**src/rtl/rx_lane_sync_ctrl_if.sv**
```systemverilog
// Lane data bus between the serial-to-parallel converters, the lane sync controller and the RX demux.
// The master modport is the side that drives lane bytes in and observes the gated result.
interface rx_lane_sync_ctrl_if;
  logic [31:0] data_in;
  logic [3:0]  valid_in;
  logic [31:0] data_out;
  logic [3:0]  valid_out;
  logic [3:0]  sync_out;
  logic        active_out;

  modport master (
    output data_in,
    output valid_in,
    input  data_out,
    input  valid_out,
    input  sync_out,
    input  active_out
  );

  modport slave (
    input  data_in,
    input  valid_in,
    output data_out,
    output valid_out,
    output sync_out,
    output active_out
  );
endinterface

```
**src/rtl/rx_lane_sync_ctrl.sv**
```systemverilog
// Four-lane COM-based sync controller: one LOSS/SYNCED FSM per lane, and payload gating so the
// demux only sees non-COM, non-IDL bytes while every lane is synchronized.
module rx_lane_sync_ctrl #(
  parameter logic [7:0] COM        = 8'hBC,
  parameter logic [7:0] IDL        = 8'h7C,
  parameter logic [3:0] SYNC_COUNT = 4'd4,
  parameter logic [3:0] LOSS_COUNT = 4'd4
) (
  input  logic                 clk_f,
  input  logic                 reset_L,
  rx_lane_sync_ctrl_if.slave   bus
);

  typedef enum logic {
    LOSS   = 1'b0,
    SYNCED = 1'b1
  } lane_state_t;

  lane_state_t [3:0] state_q, state_d;
  logic [3:0][3:0]   com_cnt_q, com_cnt_d;
  logic [3:0][3:0]   miss_cnt_q, miss_cnt_d;
  logic [31:0]       data_q, data_d;
  logic [3:0]        valid_q, valid_d;
  logic [3:0]        sync;
  logic              active;

  function automatic logic [3:0] sat_inc(input logic [3:0] c);
    return (c == 4'hF) ? c : c + 4'd1;
  endfunction

  always_comb begin
    for (int i = 0; i < 4; i++) begin
      sync[i] = (state_q[i] == SYNCED);
    end
  end

  assign active = &sync;

  // Lane FSMs and output gating; gating uses the pre-edge active flag, so a lane that
  // completes acquisition or drops out this cycle only affects the following edge.
  always_comb begin
    state_d    = state_q;
    com_cnt_d  = com_cnt_q;
    miss_cnt_d = miss_cnt_q;
    data_d     = data_q;
    valid_d    = '0;
    for (int i = 0; i < 4; i++) begin
      case (state_q[i])
        LOSS: begin
          miss_cnt_d[i] = '0;
          if (bus.valid_in[i] && (bus.data_in[8*i +: 8] == COM)) begin
            if (sat_inc(com_cnt_q[i]) == SYNC_COUNT) begin
              state_d[i]   = SYNCED;
              com_cnt_d[i] = '0;
            end else begin
              com_cnt_d[i] = sat_inc(com_cnt_q[i]);
            end
          end else begin
            com_cnt_d[i] = '0;
          end
        end
        SYNCED: begin
          com_cnt_d[i] = '0;
          if (!bus.valid_in[i]) begin
            if (sat_inc(miss_cnt_q[i]) == LOSS_COUNT) begin
              state_d[i]    = LOSS;
              miss_cnt_d[i] = '0;
            end else begin
              miss_cnt_d[i] = sat_inc(miss_cnt_q[i]);
            end
          end else begin
            miss_cnt_d[i] = '0;
          end
        end
        default: begin
          state_d[i]    = LOSS;
          com_cnt_d[i]  = '0;
          miss_cnt_d[i] = '0;
        end
      endcase

      if (active && bus.valid_in[i] &&
          (bus.data_in[8*i +: 8] != COM) && (bus.data_in[8*i +: 8] != IDL)) begin
        valid_d[i]        = 1'b1;
        data_d[8*i +: 8]  = bus.data_in[8*i +: 8];
      end
    end
  end

  always_ff @(posedge clk_f or negedge reset_L) begin
    if (!reset_L) begin
      state_q    <= {4{LOSS}};
      com_cnt_q  <= '0;
      miss_cnt_q <= '0;
      data_q     <= '0;
      valid_q    <= '0;
    end else begin
      state_q    <= state_d;
      com_cnt_q  <= com_cnt_d;
      miss_cnt_q <= miss_cnt_d;
      data_q     <= data_d;
      valid_q    <= valid_d;
    end
  end

  assign bus.data_out   = data_q;
  assign bus.valid_out  = valid_q;
  assign bus.sync_out   = sync;
  assign bus.active_out = active;

endmodule

```
**src/flat_wrapper.sv**
```systemverilog
// flat-port wrapper written by rule: the top's interface ports become plain ports
module rx_lane_sync_ctrl_flat 
#(
  parameter logic [7:0] COM        = 8'hBC,
  parameter logic [7:0] IDL        = 8'h7C,
  parameter logic [3:0] SYNC_COUNT = 4'd4,
  parameter logic [3:0] LOSS_COUNT = 4'd4
)
  (clk_f, reset_L, bus_data_in, bus_valid_in, bus_data_out, bus_valid_out, bus_sync_out, bus_active_out);
  rx_lane_sync_ctrl_if bus_i ();
  input  logic clk_f;
  input  logic reset_L;
  input wire logic [$bits(bus_i.data_in)-1:0] bus_data_in;
  input wire logic [$bits(bus_i.valid_in)-1:0] bus_valid_in;
  output wire logic [$bits(bus_i.data_out)-1:0] bus_data_out;
  output wire logic [$bits(bus_i.valid_out)-1:0] bus_valid_out;
  output wire logic [$bits(bus_i.sync_out)-1:0] bus_sync_out;
  output wire logic [$bits(bus_i.active_out)-1:0] bus_active_out;
  assign bus_i.data_in = bus_data_in;
  assign bus_i.valid_in = bus_valid_in;
  assign bus_data_out = bus_i.data_out;
  assign bus_valid_out = bus_i.valid_out;
  assign bus_sync_out = bus_i.sync_out;
  assign bus_active_out = bus_i.active_out;
  rx_lane_sync_ctrl #(.COM(COM), .IDL(IDL), .SYNC_COUNT(SYNC_COUNT), .LOSS_COUNT(LOSS_COUNT)) u_core (.clk_f(clk_f), .reset_L(reset_L), .bus(bus_i));
endmodule
```
**config.mk**
```make
export PLATFORM = ihp-sg13g2
export DESIGN_NAME = rx_lane_sync_ctrl_flat
export DESIGN_NICKNAME = d
export VERILOG_FILES = /design/src/rtl/rx_lane_sync_ctrl_if.sv /design/src/rtl/rx_lane_sync_ctrl.sv /design/src/flat_wrapper.sv
export SDC_FILE = /design/constraint.sdc
export NUM_CORES = 1
export LEC_CHECK = 0
export BUFFER_PORTS_ARGS = -buffer_cell sg13g2_buf_2
export CAP_MARGIN = 5
export CELL_PAD_IN_SITES_DETAIL_PLACEMENT = 1
export CELL_PAD_IN_SITES_GLOBAL_PLACEMENT = 1
export CORE_MARGIN = 24
export CORE_UTILIZATION = 39
export DETAILED_ROUTE_END_ITERATION = 10
export PLACE_DENSITY_LB_ADDON = 0.1
export SLEW_MARGIN = 20
export SYNTH_ARGS = -nofsm -noshare
export SYNTH_HDL_FRONTEND = slang
export SYNTH_SLANG_ARGS = --single-unit
export TNS_END_PERCENT = 10
```
**constraint.sdc**
```tcl
create_clock -name clk_f -period 1 [get_ports clk_f]
set_input_delay 0.05 -clock clk_f [delete_from_list [all_inputs] [get_ports clk_f]]
set_output_delay 0.05 -clock clk_f [all_outputs]
set_load 0.02 [all_outputs]
```
==> results of run 1 <==
[repair_timing]
| item | 4_1_cts | 5_1_grt |
|---|---|---|
| hold buffers | 37 | 0 |
| setup endpoints to repair | 23 | 50 |
| endpoints found under the hold margin | 40 | 0 |
| gates resized for setup | 8 | 14 |
| pin swaps | 1 | 8 |
| setup buffers | 3 | 3 |
| gates cloned | 0 | 0 |
[cells by family (layout without fill, tap and decap cells)]
group                     after synthesis  count (layout)  share of synthesized area
xor gates and xnor gates                4               4                    0.00968
muxes                                  17              17                     0.0514
AOI/OAI and AO/OA                      79              79                      0.129
and+or+nand+nor                       116             116                      0.182
buffers and inverters                  33             216                     0.0396
DFF                                    72              72                      0.588
[cells in the mapped netlist]
| library cell | count | area [µm²] |
|---|---|---|
| nand2_2 | 2 | 21.8 |
| buf_2 | 1 | 9.07 |
| nor4_2 | 4 | 87.1 |
| a21o_1 | 4 | 50.8 |
| nand2b_1 | 8 | 72.6 |
| nor3_1 | 8 | 72.6 |
| o21ai_1 | 20 | 181 |
| buf_4 | 4 | 58.1 |
| nor4_1 | 4 | 43.5 |
| buf_8 | 1 | 23.6 |
| nand3_1 | 32 | 290 |
| a21oi_1 | 47 | 426 |
| nand4_1 | 4 | 43.5 |
| xor2_1 | 4 | 58.1 |
| a221oi_1 | 8 | 116 |
| nor2b_1 | 4 | 36.3 |
| inv_1 | 27 | 147 |
| mux2_1 | 17 | 308 |
| nor2_1 | 15 | 109 |
| nand2_1 | 26 | 189 |
| dfrbpq_1 | 72 | 3530 |
| or3_1 | 4 | 50.8 |
| and4_2 | 1 | 16.3 |
| or4_1 | 4 | 58.1 |
[power by group through the flow]
stage | sequential, W | clock (W) | combinational, W
3_3_place_gp | 0.00389 | 0 | 0.000166
2_1_floorplan | 0.00389 | 0 | 0.0000316
4_1_cts | 0.00385 | 0.00220 | 0.000259
6_report | 0.00385 | 0.00214 | 0.000261
5_1_grt | 0.00385 | 0.00231 | 0.000285
3_5_place_dp | 0.00389 | 0 | 0.000169
[layout make-up]
class | count | area (µm²) | share of cell area
inverter | 27 | 147 | 0.0181
multi-input combinational | 216 | 2260 | 0.279
sequential | 72 | 3530 | 0.436
timing repair buffer | 157 | 1680 | 0.207
clock buffer | 24 | 443 | 0.0546
clock inverter | 8 | 43.5 | 0.00537
[metal layers]
layer,global-route usage,share of wire
Metal3,0.0939,0.41
Metal4,0.00108,0.0077
Metal2,0.169,0.59
Metal5,0,0
[registers in the layout, summed over array words and instances (netlist names)]
register,flops
u_core.bus.sync_out,4
u_core.bus.data_out,32
u_core.miss_cnt_q,16
u_core.com_cnt_q,16
u_core.bus.valid_out,4
[worst max-delay path: stages (launching register included)]
cell and delay, ns:
dfrbpq_2 0.18, and4_2 0.22, buf_8 0.10, nand2_2 0.06, a21o_2 0.19, buf_1 0.10
a21oi_1 0.07
[final timing paths]
| check | endpoint | slack [ns] | cells after the start |
|---|---|---|---|
| max | u_core.bus.data_out[13] | -0.04 | 6 |
| min | u_core.bus.data_out[13] | 0.13 | 4 |
| max reg2reg | u_core.bus.data_out[13] | -0.04 | 6 |
| min reg2reg | u_core.bus.data_out[29] | 0.29 | 2 |
| max in group asynchronous | u_core.com_cnt_q[4] | 0.30 | 4 |
| min in group asynchronous | u_core.bus.data_out[21] | 0.32 | 2 |
[per-stage QoR]
stage | area (µm²) | hold slack, ns | power (W) | cells | worst slack, ns
finish | 8110 | 0.129 | 0.00625 | 504 | -0.0373
global route | 8110 | 0.104 | 0.00645 | 504 | -0.0949
CTS | 8050 | 0.261 | 0.00631 | 501 | -0.0352
detailed placement | 6910 | 0.244 | 0.00406 | 429 | -0.0480
global placement | 6910 | 0.238 | 0.00406 | 429 | -0.0240
floorplan | 6000 | 0.147 | 0.00393 | 321 | -0.0252
==> flow_summary_export.csv, run 1 <==
group,metric,value,unit
outcome,status,"finished with violations",
outcome,violations,"fanout limit, setup timing",
power_and_ir_drop,pwr-share-comb,0.042,
cts,clk_path_buf_depth,2,
worst_setup_path,reg2reg_from,"u_core.bus.sync_out[1]",
route,via_per_inst,5.77,
worst_setup_path,arrival,1.25,ns
worst_setup_path,path_max_fanout,6,
sta,setup-violations-final,20,
worst_setup_path,startpoint_type,"flop",
floorplan,die-height,172,µm
route,drc,0,
power_and_ir_drop,power_frac_clock,0.342,
route,wl_per_cell,27.0,µm
power_and_ir_drop,pwr-share-seq,0.616,
power_and_ir_drop,cellPowerDensity,771,mW/mm²
placement,io_buffers,78,
cts,cts_buffers,17,
flow_run,drv_cap,0,
grt,grt_pass1_wl,21300,µm
yosys,yosysWarningCount,1,
cells_and_area,n_antenna_cell,0,
power_and_ir_drop,power.leakage,436,nW
grt,grt_pass1_vias,3223,
sta,rsz0062_at_grt,"yes",
sta,worst_pin_slew,0.222,ns
yosys,ys_seq_elements,72,
sta,layout_min_cycle_time,1.04,ns
cts,cts.clk_slew.worst_paths,0.04,ns
worst_setup_path,critPathRequiredTime,1.21,ns
yosys,syn_inst,321,
cells_and_area,utilization,0.541,
sta,fin_ws,-0.0373,ns
sta,drv_fanout,1,
hold_path,holdCritStartpoint,"bus_data_in[13]",
power_and_ir_drop,p_sw_frac,0.152,
cts,worstSkewPairLatency,0.33,ns
floorplan,start_util,0.400,
power_and_ir_drop,power.switching,0.000951,W
grt,antenna_found_initial,0,
sta,fin_worst_skew,0.00541,ns
route,drt-metal2-wl,7980,µm
worst_setup_path,critical_path_class,"reg -> reg",
cts,root_buffer,"buf_4",
floorplan,dieArea,0.0296,mm²
grt,track_usage,0.0639,
sta,hold_viol_final,0,
cells_and_area,drive_above_1_share,0.262,
power_and_ir_drop,vdd_ir_drop_max,7520,µV
sta,fmax,0.964,GHz
floorplan,die_w,172,µm
cells_and_area,final_cell_mix,"buf_2 (92), dfrbpq_1 (68), a21oi_1 (47), dlygate4sd3_1 (36), inv_1 (35)",
route,drt-total-wl,13600,µm
route,drt_iter0_drc,162,
yosys,avgSynthCellArea,18.7,µm²
route,wl_metal3,5520,µm
route,firstDrtPassIters,4,
yosys,netlist_area,0.00600,mm²
sta,relSlewSlack,0.911,
placement,routabilityCongestion,0.520,
worst_setup_path,end_kind,"flop",
floorplan,ios,79,
yosys,syn_nets,359,
cts,clock_sinks,72,
cells_and_area,final_common_cell,"buf_2",
yosys,ys_types,24,
cells_and_area,nets,529,
grt,grt_overflow_total,0,
floorplan,core,0.0150,mm²
hold_path,min-delay-path-class,"in -> reg",
sta,period_share,1.04,
grt,grt_max_degree,17,
placement,hpwlAfterDp,10000,µm
cts,cts_tree,"done",
sta,maxSlewViolCount,0,
cells_and_area,synthToLayoutAreaGrowth,35.2,%
floorplan,tapCellCount,0,
cells_and_area,final.fill_count,978,
worst_setup_path,crit_start,"u_core.bus.sync_out[1]",
route,postRouteAntennaNets,0,
power_and_ir_drop,internal_power,0.00530,W
sta,fin_tns_setup,-0.363,ns
yosys,ys_seq_area_frac,0.588,
floorplan,rows,32,
route,wl_metal4,105,µm
route,vias,2909,
cts,ctsHtreeMaxLevel,4,
Note: power is estimated with default switching activity, not from simulation.
==> run 2, diff against run 1 <==
CTS_CLUSTER_DIAMETER = 100   (was not set)
clock period = 0.8 ns   (was 1 ns; I/O delays follow)
==> flow_summary_export.csv, run 2 (same netlist as run 1, synthesis figures left out) <==
group,metric,value,unit
cells_and_area,largest_register_ffs,32,
worst_setup_path,r2r_cells,5,
floorplan,rows,32,
floorplan,dieArea,0.0296,mm²
route,drc,0,
route,vias,3144,
flow_run,drv_cap,0,
cells_and_area,final.fill_count,990,
cells_and_area,utilization,0.571,
cts,cts_tree,"done",
worst_setup_path,crit_buf_inv,1,
worst_setup_path,crit_family,"simple AND/OR/NAND/NOR gates",
cts,root_buffer,"buf_4",
cts,ctsHtreeMaxLevel,4,
route,wl_per_cell,26.1,µm
cts,clock_sinks,72,
cells_and_area,n_antenna_cell,0,
floorplan,die-height,172,µm
cts,cts.clk_slew.worst_paths,0.03,ns
cells_and_area,drive_above_1_share,0.254,
route,drt_iter0_drc,94,
hold_path,holdCritStartpoint,"bus_data_in[8]",
grt,antenna_found_initial,0,
route,via_per_inst,5.79,
sta,drv_fanout,1,
route,firstDrtPassIters,4,
hold_path,min_path_cells,4,
power_and_ir_drop,vdd_ir_drop_max,15500,µV
power_and_ir_drop,cellPowerDensity,901,mW/mm²
route,drt-metal2-wl,8360,µm
hold_path,holdPathEnd,"u_core.bus.sync_out[1]",
grt,grt_max_degree,17,
sta,layout_min_cycle_time,1.02,ns
sta,fmax,0.977,GHz
worst_setup_path,path_cells,"and4_2 -> buf_8 -> nand2_2 -> a21o_2 -> mux2_1",
cells_and_area,final_common_cell,"buf_2",
worst_setup_path,cpMaxStageDelayCell,"and4_2",
worst_setup_path,crit_start,"u_core.bus.sync_out[2]",
cells_and_area,final_cell_mix,"buf_2 (86), buf_1 (70), dfrbpq_1 (68), a21oi_1 (45), inv_1 (35)",
cells_and_area,nets,575,
floorplan,core,0.0150,mm²
route,wl_metal4,87,µm
sta,worst_pin_slew,0.238,ns
worst_setup_path,startpoint_type,"flop",
sta,fin_worst_skew,0.00515,ns
worst_setup_path,rr_endpoint,"u_core.bus.data_out[26]",
sta,period_share,1.28,
worst_setup_path,rrSetupSlack,-0.22,ns
power_and_ir_drop,power.leakage,407,nW
worst_setup_path,cp_slowest_stage_delay,0.22,ns
sta,maxSlewViolCount,0,
floorplan,start_util,0.400,
cells_and_area,fin_cells,543,
placement,io_buffers,78,
worst_setup_path,critPathRequiredTime,1.01,ns
placement,routabilityCongestion,0.523,
floorplan,ios,79,
worst_setup_path,critical_path_class,"reg -> reg",
grt,grt_pass1_wl,22300,µm
floorplan,tapCellCount,0,
worst_setup_path,path_max_fanout,7,
route,postRouteAntennaNets,0,
placement,hpwlAfterDp,10700,µm
cells_and_area,synthToLayoutAreaGrowth,42.6,%
grt,grt_overflow_total,0,
cts,clk_path_buf_depth,2,
sta,fin_ws,-0.224,ns
floorplan,die_w,172,µm
route,wl_metal3,5730,µm
hold_path,min-delay-path-class,"in -> reg",
sta,setup-violations-final,46,
outcome,violations,"fanout limit, setup timing",
sta,rsz0062_at_grt,"yes",
grt,track_usage,0.0665,
grt,grt_pass1_vias,3369,
worst_setup_path,arrival,1.24,ns
placement,dp.cells,480,
outcome,status,"finished with violations",
worst_setup_path,reg2reg_from,"u_core.bus.sync_out[2]",
worst_setup_path,end_kind,"flop",
route,drt-total-wl,14200,µm
sta,hold_viol_final,0,
cts,cts_buffers,17,
cts,worstSkewPairLatency,0.33,ns
sta,relSlewSlack,0.905,
power_and_ir_drop,power,0.00771,W
run 2: changes by cell type in the layout (fill, tap and decap cells not counted), moves of 2 or more:
cell and delta:
nand2_1 +3, buf_2 -6, nand2_2 -3, buf_1 +38, buf_4 +3, nor3_2 +2
a21oi_1 -2, nor3_1 -2, dlygate4sd3_1 -2, a21oi_2 +2, buf_8 +5, buf_16 +2
run 2: area by class of cell:
class                      count  area [µm²]  share of cell area
clock inverter                 8        43.5             0.00509
clock buffer                  17         392              0.0458
timing repair buffer         203        2160               0.252
multi-input combinational    216        2280               0.266
sequential                    72        3530               0.413
inverter                      27         147              0.0172
run 2: worst register-to-register path: stages (launching register included):
cell and delay, ns:
dfrbpq_2 0.18, and4_2 0.22, buf_8 0.10, nand2_2 0.05, a21o_2 0.20, mux2_1 0.16
run 2: worst max-delay path by stage:
stage	to	cells after the start
floorplan	u_core.bus.data_out[16]	6
global placement	u_core.bus.data_out[11]	5
detailed placement	u_core.bus.data_out[0]	5
CTS	u_core.bus.data_out[24]	5
global route	u_core.bus.data_out[28]	5
finish	u_core.bus.data_out[26]	5
run 2: timing repair:
item                                    CTS  global route
pin swaps                                10             9
hold buffers                             33             1
endpoints found under the setup margin   55            58
hold endpoints to repair                 49             1
setup buffers                             3             1
resized for setup                        19            11
run 2: where the power goes:
group / internal, W / total, W / switching (W)
logic: 0.000204 / 0.000363 / 0.000159
registers: 0.00481 / 0.00481 / 0.000000341
clock network: 0.00154 / 0.00253 / 0.000997
total: 0.00655 / 0.00771 / 0.00116
run 2: per-layer routing:
layer,vias up,GRT usage,share of wire
Metal5,-,0,0
Metal4,0,0,0.0061
Metal3,24,0.0953,0.40
Metal2,1475,0.180,0.59
Metal1,1645,-,-
run 2: stage by stage:
step	hold slack (ns)	cell area [µm²]	worst slack, ns	TNS, ns
after floorplan	0.137	6000	-0.225	-6.33
after global placement	0.255	7350	-0.227	-7.91
after detailed placement	0.262	7350	-0.256	-9.14
after CTS	0.00132	8430	-0.233	-7.31
after global routing	0.0226	8550	-0.269	-9.83
final	0.0173	8550	-0.224	-7.22
==> run 3, diff against run 2 <==
CORE_MARGIN = not set   (was 24)
==> flow_summary_export.csv, run 3 (same netlist as run 1, synthesis figures left out) <==
group,metric,value,unit
floorplan,tapCellCount,0,
floorplan,rows,32,
sta,rsz0062_at_grt,"yes",
placement,hpwlAfterDp,9900,µm
sta,drv_fanout,1,
route,wl_metal3,5580,µm
worst_setup_path,critPathRequiredTime,1.01,ns
grt,grt_max_degree,17,
route,drt-metal2-wl,7690,µm
power_and_ir_drop,power.leakage,401,nW
sta,setup-violations-final,41,
cells_and_area,nets,577,
worst_setup_path,reg2reg_from,"u_core.bus.sync_out[1]",
cells_and_area,drive_above_1_share,0.254,
hold_path,holdCritStartpoint,"bus_valid_in[3]",
worst_setup_path,critical_path_class,"reg -> reg",
route,vias,3076,
power_and_ir_drop,power,0.00784,W
route,postRouteAntennaNets,0,
route,top_layer,"Metal4",
sta,layout_min_cycle_time,1.05,ns
route,via_per_inst,5.57,
floorplan,start_util,0.402,
placement,dp.cells,479,
grt,grt_overflow_total,0,
cts,clk_path_buf_depth,2,
route,wl_per_cell,24.2,µm
worst_setup_path,path_cells,"and4_2 -> buf_2 -> nand2_2 -> a21o_2 -> mux2_1",
sta,period_share,1.32,
floorplan,ios,79,
cells_and_area,final.fill_count,1000,
worst_setup_path,cp_slowest_stage_delay,0.23,ns
cells_and_area,fin_cells,552,
worst_setup_path,startpoint_type,"flop",
outcome,violations,"fanout limit, setup timing",
worst_setup_path,crit_buf_inv,1,
grt,antenna_found_initial,0,
route,wl_metal4,82,µm
floorplan,dieArea,0.0253,mm²
placement,io_buffers,78,
grt,grt_pass1_wl,22000,µm
sta,maxSlewViolCount,0,
route,drt_iter0_drc,165,
grt,track_usage,0.0746,
cts,ctsHtreeMaxLevel,4,
worst_setup_path,crit_start,"u_core.bus.sync_out[1]",
hold_path,min-delay-path-class,"in -> reg",
sta,worst_pin_slew,0.187,ns
sta,hold_viol_final,0,
floorplan,core,0.0149,mm²
flow_run,drv_cap,0,
route,drc,0,
cts,worstSkewPairLatency,0.33,ns
cells_and_area,largest_register_ffs,32,
cells_and_area,final_common_cell,"buf_2",
sta,relSlewSlack,0.925,
cts,root_buffer,"buf_4",
floorplan,die-height,159,µm
grt,grt_pass1_vias,3386,
route,drt-total-wl,13400,µm
route,firstDrtPassIters,4,
worst_setup_path,arrival,1.26,ns
cells_and_area,seq_area,0.00353,mm²
cts,cts.clk_slew.worst_paths,0.03,ns
sta,fin_ws,-0.253,ns
worst_setup_path,crit_family,"simple AND/OR/NAND/NOR gates",
cells_and_area,final_cell_mix,"buf_2 (94), buf_1 (75), dfrbpq_1 (68), a21oi_1 (45), dlygate4sd3_1 (36)",
worst_setup_path,end_kind,"flop",
sta,fin_worst_skew,0.00601,ns
cts,clock_sinks,72,
cells_and_area,n_antenna_cell,0,
power_and_ir_drop,vdd_ir_drop_max,13600,µV
worst_setup_path,path_max_fanout,7,
cells_and_area,multi_input_area,0.00228,mm²
cts,cts_buffers,17,
power_and_ir_drop,cellPowerDensity,922,mW/mm²
cells_and_area,synthToLayoutAreaGrowth,41.8,%
outcome,status,"finished with violations",
cts,cts_tree,"done",
floorplan,die_w,159,µm
placement,routabilityCongestion,0.530,
sta,holdWs,0.0264,ns
sta,fmax,0.950,GHz
worst_setup_path,cpMaxStageDelayCell,"and4_2",
[run 3: cell types whose count changed in the layout (fill, tap and decap cells not counted)]
| cell | change |
|---|---|
| buf_1 | +5 |
| buf_16 | -2 |
| buf_2 | +8 |
| buf_8 | -4 |
| dlygate4sd3_1 | +2 |
| nand2_1 | -1 |
| nand2_2 | +1 |
| nor3_1 | +1 |
| nor3_2 | -1 |
[run 3: timing repair]
item	in CTS	in global routing
setup buffers	5	0
cloned	0	0
hold buffers	36	0
resized for setup	16	6
setup endpoints to repair	53	53
hold endpoints to repair	60	0
pin swaps	7	2
[run 3: per-stage QoR]
| stage | setup TNS [ns] | setup WS (ns) | utilization | cell area (µm²) |
|---|---|---|---|---|
| 3_3_place_gp | -8.07 | -0.224 | 0.490 | 7320 |
| 2_1_floorplan | -6.33 | -0.225 | - | 6000 |
| 4_1_cts | -7.60 | -0.245 | 0.567 | 8460 |
| 6_report | -7.40 | -0.253 | 0.570 | 8510 |
| 5_1_grt | -10.50 | -0.307 | 0.570 | 8510 |
| 3_5_place_dp | -9.34 | -0.274 | 0.490 | 7320 |
[run 3: power by group]
| group | switching, W | internal (W) |
|---|---|---|
| registers | 0.000000324 | 0.00481 |
| clock network | 0.00103 | 0.00163 |
| logic | 0.000156 | 0.000207 |
| total | 0.00119 | 0.00665 |
[run 3: cell type report]
cell class	count	area share
multi-input cells	216	0.267
clock buffers	24	0.0520
inverters	27	0.0173
clock inverters	8	0.00512
flip-flops and latches	72	0.416
repair buffers	205	0.243
[run 3: final timing paths]
check                                               end  slack [ns]  cells past startpoint
worst max-delay path            u_core.bus.data_out[26]       -0.25                      5
worst min register to register   u_core.bus.data_out[5]        0.29                      2
worst max register to register  u_core.bus.data_out[26]       -0.25                      5
min in group asynchronous          u_core.miss_cnt_q[3]        0.36                      3
worst min-delay path            u_core.bus.data_out[31]        0.03                      4
max in group asynchronous          u_core.com_cnt_q[12]        0.23                      4
[run 3: layer usage]
metal | up-vias | global-route usage
Metal1 | 1649 | -
Metal2 | 1399 | 0.198
Metal3 | 28 | 0.111
Metal4 | 0 | 0
Metal5 | - | 0
[run 3: worst reg2reg max path, stage by stage (launching register included)]
cell and delay (ns):
dfrbpq_2 0.18, and4_2 0.23, buf_2 0.12, nand2_2 0.06
a21o_2 0.20, mux2_1 0.16
